--- config.mk ---
export PLATFORM = ihp-sg13g2
export DESIGN_NAME = branch_redirect_ctrl
export DESIGN_NICKNAME = d
export VERILOG_FILES = /design/src/rtl/br_ctrl_pkg.sv /design/src/rtl/branch_redirect_ctrl.sv
export SDC_FILE = /design/constraint.sdc
export NUM_CORES = 1
export LEC_CHECK = 0
export BUFFER_PORTS_ARGS = -buffer_cell sg13g2_buf_4
export CORE_ASPECT_RATIO = 1.25
export CORE_MARGIN = 20
export CORE_UTILIZATION = 35
export CTS_CLUSTER_SIZE = 6
export DETAILED_ROUTE_END_ITERATION = 12
export GPL_ROUTABILITY_DRIVEN = 0
export PLACE_DENSITY_LB_ADDON = 0.3
export SYNTH_ARGS = -nofsm -noshare
export SYNTH_HDL_FRONTEND = slang
export SYNTH_SLANG_ARGS = --single-unit
--- constraint.sdc ---
create_clock -name clk -period 1.05 [get_ports clk]
set_input_delay 0.1575 -clock clk [delete_from_list [all_inputs] [get_ports clk]]
set_output_delay 0.1575 -clock clk [all_outputs]
set_load 0.01 [all_outputs]
--- src/rtl/br_ctrl_pkg.sv ---
// Shared types for the EX-stage branch redirect controller: FSM state encoding and width defaults.
package br_ctrl_pkg;

   typedef enum logic [1:0] {
      IDLE     = 2'd0,
      FLUSH    = 2'd1,
      REDIRECT = 2'd2
   } br_state_e;

   localparam int PC_W_DEF  = 32;
   localparam int CNT_W_DEF = 16;

endpackage

--- src/rtl/branch_redirect_ctrl.sv ---
// Control-hazard sequencer: captures a taken branch target, flushes IF/ID and ID/EX, and holds the
// fetch redirect until accepted. Optional branch statistics are compiled in with BRANCH_STATS_EN.
module branch_redirect_ctrl
   import br_ctrl_pkg::*;
#(
   parameter int PC_W = PC_W_DEF
`ifdef BRANCH_STATS_EN
   ,
   parameter int CNT_W = CNT_W_DEF
`endif
) (
   input  logic             clk,
   input  logic             rst_n,
   input  logic             br_valid,
   input  logic             is_branch_taken,
   input  logic [PC_W-1:0]  branch_pc,
   input  logic             stall_ex,
   input  logic             imem_ready,
`ifdef BRANCH_STATS_EN
   input  logic             stats_clr,
   output logic [CNT_W-1:0] br_count,
   output logic [CNT_W-1:0] taken_count,
`endif
   output logic             redirect_valid,
   output logic [PC_W-1:0]  redirect_pc,
   output logic             flush_if,
   output logic             flush_id,
   output logic             hold_fetch,
   output logic             busy
);

   br_state_e       state_q, state_d;
   logic [PC_W-1:0] target_q, target_d;
   logic            accept;
   logic            capture;

   // Branch results are only looked at in IDLE, so squashed shadow instructions never redirect.
   assign accept  = (state_q == IDLE) & br_valid & ~stall_ex;
   assign capture = accept & is_branch_taken;

   always_comb begin
      state_d  = state_q;
      target_d = target_q;
      case (state_q)
         IDLE: begin
            if (capture) begin
               state_d  = FLUSH;
               target_d = branch_pc;
            end
         end
         FLUSH:    state_d = imem_ready ? IDLE : REDIRECT;
         REDIRECT: state_d = imem_ready ? IDLE : REDIRECT;
         default:  state_d = IDLE;
      endcase
   end

   always_ff @(posedge clk or negedge rst_n) begin
      if (!rst_n) begin
         state_q  <= IDLE;
         target_q <= '0;
      end else begin
         state_q  <= state_d;
         target_q <= target_d;
      end
   end

   assign flush_if       = (state_q == FLUSH);
   assign flush_id       = (state_q == FLUSH);
   assign redirect_valid = (state_q == FLUSH) | (state_q == REDIRECT);
   assign hold_fetch     = redirect_valid;
   assign busy           = (state_q != IDLE);
   assign redirect_pc    = target_q;

`ifdef BRANCH_STATS_EN
   logic [CNT_W-1:0] br_count_q, br_count_d;
   logic [CNT_W-1:0] taken_count_q, taken_count_d;

   // Clear wins over a same-cycle increment; counters wrap naturally.
   always_comb begin
      br_count_d    = br_count_q;
      taken_count_d = taken_count_q;
      if (stats_clr) begin
         br_count_d    = '0;
         taken_count_d = '0;
      end else begin
         if (accept)
            br_count_d = br_count_q + 1'b1;
         if (capture)
            taken_count_d = taken_count_q + 1'b1;
      end
   end

   always_ff @(posedge clk or negedge rst_n) begin
      if (!rst_n) begin
         br_count_q    <= '0;
         taken_count_q <= '0;
      end else begin
         br_count_q    <= br_count_d;
         taken_count_q <= taken_count_d;
      end
   end

   assign br_count    = br_count_q;
   assign taken_count = taken_count_q;
`endif

endmodule

Word level (Yosys, flattened, before mapping)
Index checks and enable logic that the tools add are counted.
{"block": "classes", "n_reduce_logical": 4, "eq_ne": 3, "n_mux": 3, "bitwise": 5}
{"cell": "2-bit 2-to-1 mux", "n": 2}
{"cell": "2-bit case mux with 2 select lines", "n": 1}
{"cell": "1-bit bitwise AND", "n": 3}
{"cell": "2-bit by 1-bit == test with 1-bit output, second input constant", "n": 1}
{"cell": "2-bit == test, second input constant", "n": 1}
{"cell": "2-bit zero test", "n": 1}
{"cell": "2-bit inequality test, second input constant", "n": 1}
{"cell": "2-bit AND reduction", "n": 1}
{"cell": "2-bit nonzero test", "n": 1}
{"cell": "2-bit OR reduction", "n": 1}
{"cell": "1-bit NOT", "n": 1}
{"cell": "1-bit OR", "n": 1}
{"block": "totals", "word_cells": 17, "reg_bits": 34}

Longest topological paths before layout
{"block": "depth", "word_depth": 6, "ltp_mapped": 4, "depth_no_buf": 3}

Worst setup path before layout
Ideal clock, no wire load.
{"block": "synth_timing", "path_type": "reg2reg", "start": "register state_q[0]", "end": "register target_q[0], in the netlist redirect_pc[0]", "n_path_buf": 1, "required_ps": 928, "t_arrival_ps": 900, "stages_incl_launch_ff": 5, "period_less_slack_ps": 1021, "slack_ps": 29, "setup_time_ps": 122, "path_cell_list": "dfrbpq_1 or2_2 nor3_2 buf_8 mux2_1"}
{"block": "synth_via", "elab_chain_cells": 5}
{"element": "start: declaration", "line": "branch_redirect_ctrl.sv:32", "source": "br_state_e state_q, state_d;"}
{"element": "start signal: assignment", "line": "branch_redirect_ctrl.sv:62", "source": "state_q <= state_d;"}
{"element": "2-bit zero test *", "line": "branch_redirect_ctrl.sv:38, branch_redirect_ctrl.sv:44"}
{"element": "1-bit bitwise AND (2 in series)", "line": "branch_redirect_ctrl.sv:38", "source": "assign accept = (state_q == IDLE) & br_valid & ~stall_ex;"}
{"element": "1-bit bitwise AND", "line": "branch_redirect_ctrl.sv:39", "source": "assign capture = accept & is_branch_taken;"}
{"element": "2-bit AND reduction (no line) *"}
{"element": "end signal: assignment", "line": "branch_redirect_ctrl.sv:63", "source": "target_q <= target_d;"}
{"element": "end: declaration", "line": "branch_redirect_ctrl.sv:33", "source": "logic [PC_W-1:0] target_q, target_d;"}
Every way passes the cells marked *; elsewhere a longest branch is shown, timed or not.
A chain may end at the register's enable or synchronous reset.

Worst setup path after layout
{"block": "layout_timing", "start": "register state_q[0]", "end": "register target_q[18], in the netlist redirect_pc[18]"}
Same word-level chain as after synthesis.

==> out/qor.csv <==
stage,metric,value,unit
outcome,outcome,finished clean,
die,die-width,114,um
timing,rsz0062_at_grt,false,
finish,diodes,0,
finish,final-instance-count-excl-fill,172,
timing,maxSlewViolCount,0,
clocking,clockBufferDepth,2,
setup_path,cp-start-kind,register,
run,drv_cap,0,
global_routing,grt_use_metal2,0.131,
clocking,cts_buffers,9,
synth,syn_nets,115,
setup_path,path_class,register to register,
synth,avgSynthCellArea,31.2,sq um
min_path,hp-class,input pin to register,
clocking,insertion_delay,0.22,ns
synth,synthDistinctLibCells,10,
die,initial_core_util,0.374,
min_path,hold_depth,2,
detailed_routing,drt.antenna.violating_nets,0,
die,tap_cells,0,
timing,hold_violations,0,
synth,syn_area,2400,sq um
synth,synth.largest_area_cell,dfrbpq_1,
detailed_routing,drc,0,
finish,regArea,1670,sq um
setup_path,endpoint_kind,register,
placed_design,dpl.hpwl,4490,um
detailed_routing,via_per_inst,5.01,
setup_path,r2r-end,redirect_pc[18],
timing,skew,0.00259,ns
clocking,tritoncts,built,
setup_path,rr_startpoint,state_q[0],
timing,setup_violations,0,
global_routing,grt.total_usage,0.0515,
global_routing,overflow,0,
placed_design,port_buffers,74,
clocking,clock-root-buffer,buf_4,
global_routing,grt_max_degree,9,
die,core_area,6430,sq um
synth,synth_compound_area_frac,0,
detailed_routing,first_pass_iters,4,
power,totalPowerFinal,3.55,mW
min_path,min_from,imem_ready,
die,fp.dieArea,15100,sq um
timing,drv_fanout,0,
power,ir_worst_vdd,10300,uV
synth,synth_comb_area_leader,multiplexers,
timing,fmax,988,MHz
global_routing,metal3_usage,0.0801,
synth,muxShareOfSynthArea,0.244,
synth,synth.most_common_cell,dfrbpq_1,
min_path,worstHoldEndpoint,state_q[1],
timing,final.period_utilization,0.964,
detailed_routing,totalWireLength,5210,um
setup_path,r2r_cells,5,
finish,fillers,322,
global_routing,use_metal4,0,
timing,fin_crit,1.01,ns
die,die_h,133,um
clocking,cts_num_sinks,34,
synth,ys_ff_latch,34,
setup_path,cp_slowest_cell,dfrbpq_1,
clocking,clkTransAtPathRegs,0.04,ns
synth,synthCells,77,
synth,yosys.area_share.simple,0.0219,
die,fp-row-count,23,
global_routing,antenna_found_initial,0,
die,ioPinCount,75,
detailed_routing,vias,862,
finish,multiInputGateArea,653,sq um
synth,synth_xor_area_frac,0.00604,
global_routing,grt_pass1_wl,7740,um
timing,worst_pin_slew,0.218,ns
synth,yosys.area.top_type_share,0.693,
placed_design,placedCellCount,157,
synth,synth_ff_type,dfrbpq_1,
timing,setup_tns,0,ns
clocking,htreeDepth,3,
setup_path,reg2reg_slack,0.04,ns
detailed_routing,wl_per_cell,30.3,um
setup_path,cp_max_fo,8,
finish,fin_nets,206,
power,power.leakage,207,nW
synth,synth.area.top_cells,"dfrbpq_1 (69%), mux2_1 (22%), buf_8 (2.9%), mux2_2 (2.5%), nor2b_1 (0.75%)",
timing,max_slew_margin,0.913,
setup_path,cpPeakStageDelay,0.20,ns
detailed_routing,drt_iter0_markers,18,
synth,synth_seq_area_share,0.693,
setup_path,crit_chain,or2_2 -> nor3_2 -> buf_4 -> buf_8 -> mux2_2,
synth,synth_warnings,1,
global_routing,grt_pass1_vias,1004,
power,p_per_area,960,nW/um^2
setup_path,arrival,1.12,ns
finish,area_delta_synth_final,53.7,%
global_routing,busiest_layer,Metal2,
setup_path,crit_required,1.15,ns
synth,synthTopCellsByCount,"dfrbpq_1 (34), mux2_1 (29), buf_8 (3), mux2_2 (3)",
finish,drive_gt1_frac,0.541,
-- state kept, by name, indices dropped and copies added, names as in the netlist --
| name | cells |
|---|---|
| state_q | 2 |
| redirect_pc | 32 |
-- through the flow --
step	hold WS (ns)	instance area, sq um	worst slack [ns]	util
after floorplan	0.210	2400	0.0285	-
after global placement	0.286	3520	0.0517	0.547
after detailed placement	0.285	3520	0.0351	0.547
after CTS	0.0460	3680	0.0200	0.573
after global routing	0.0314	3690	0.00215	0.575
final	0.0575	3690	0.0382	0.575
-- critical path, delay by kind of cell, from the launching register on --
| family | cells | cell delay [ns] |
|---|---|---|
| and+or+nand+nor | 2 | 0.28 |
| muxes | 1 | 0.17 |
| DFF | 1 | 0.20 |
| buffers and inverters | 2 | 0.24 |
-- placed cells by master, fill, tap and decap left out, drive strengths merged --
cell     n
buf     94
dfrbpq  34
mux2    32
inv      6
nor2b    2
xor2     1
or2      1
nand2    1
nor3     1
-- logic make-up after synthesis --
| family | count (synthesis) |
|---|---|
| xor gates and xnor gates | 1 |
| buffers and inverters | 5 |
| DFF | 34 |
| muxes | 32 |
| and+or+nand+nor | 5 |
-- power breakdown --
part | internal, mW | switching [mW]
logic | 0.494 | 0.226
registers | 2.10 | 0.103
clock network | 0.330 | 0.292
total | 2.92 | 0.621
-- worst max-delay path by stage --
| stage | from | to | slack [ns] | cells past startpoint |
|---|---|---|---|---|
| finish | state_q[0] | redirect_pc[18] | 0.04 | 5 |
| global route | state_q[0] | redirect_pc[18] | 0.002 | 5 |
| CTS | state_q[0] | redirect_pc[18] | 0.02 | 5 |
| detailed placement | state_q[0] | redirect_pc[18] | 0.04 | 5 |
| global placement | state_q[0] | redirect_pc[18] | 0.05 | 5 |
| floorplan | state_q[0] | redirect_pc[0] | 0.03 | 4 |
-- metal layers --
metal | vias up | part of all wire | wire, um
Metal1 | 484 | - | -
Metal2 | 374 | 0.52 | 2710
Metal3 | 4 | 0.47 | 2470
Metal4 | 0 | 0.0071 | 37
Metal5 | - | 0 | 0
-- timing repair --
item | 4_1_cts | 5_1_grt
setup endpoints to repair | 0 | 4
resized for setup | 0 | 2
setup buffers | 0 | 0
hold buffers | 0 | 0
hold endpoints to repair | 0 | 0
-- cell type report --
type                    count  area share
clock inverters             6     0.00884
clock buffers               9      0.0354
flip-flops and latches     34       0.451
multi-input cells          38       0.177
repair buffers             85       0.328
(Power assumes the default switching activity.)
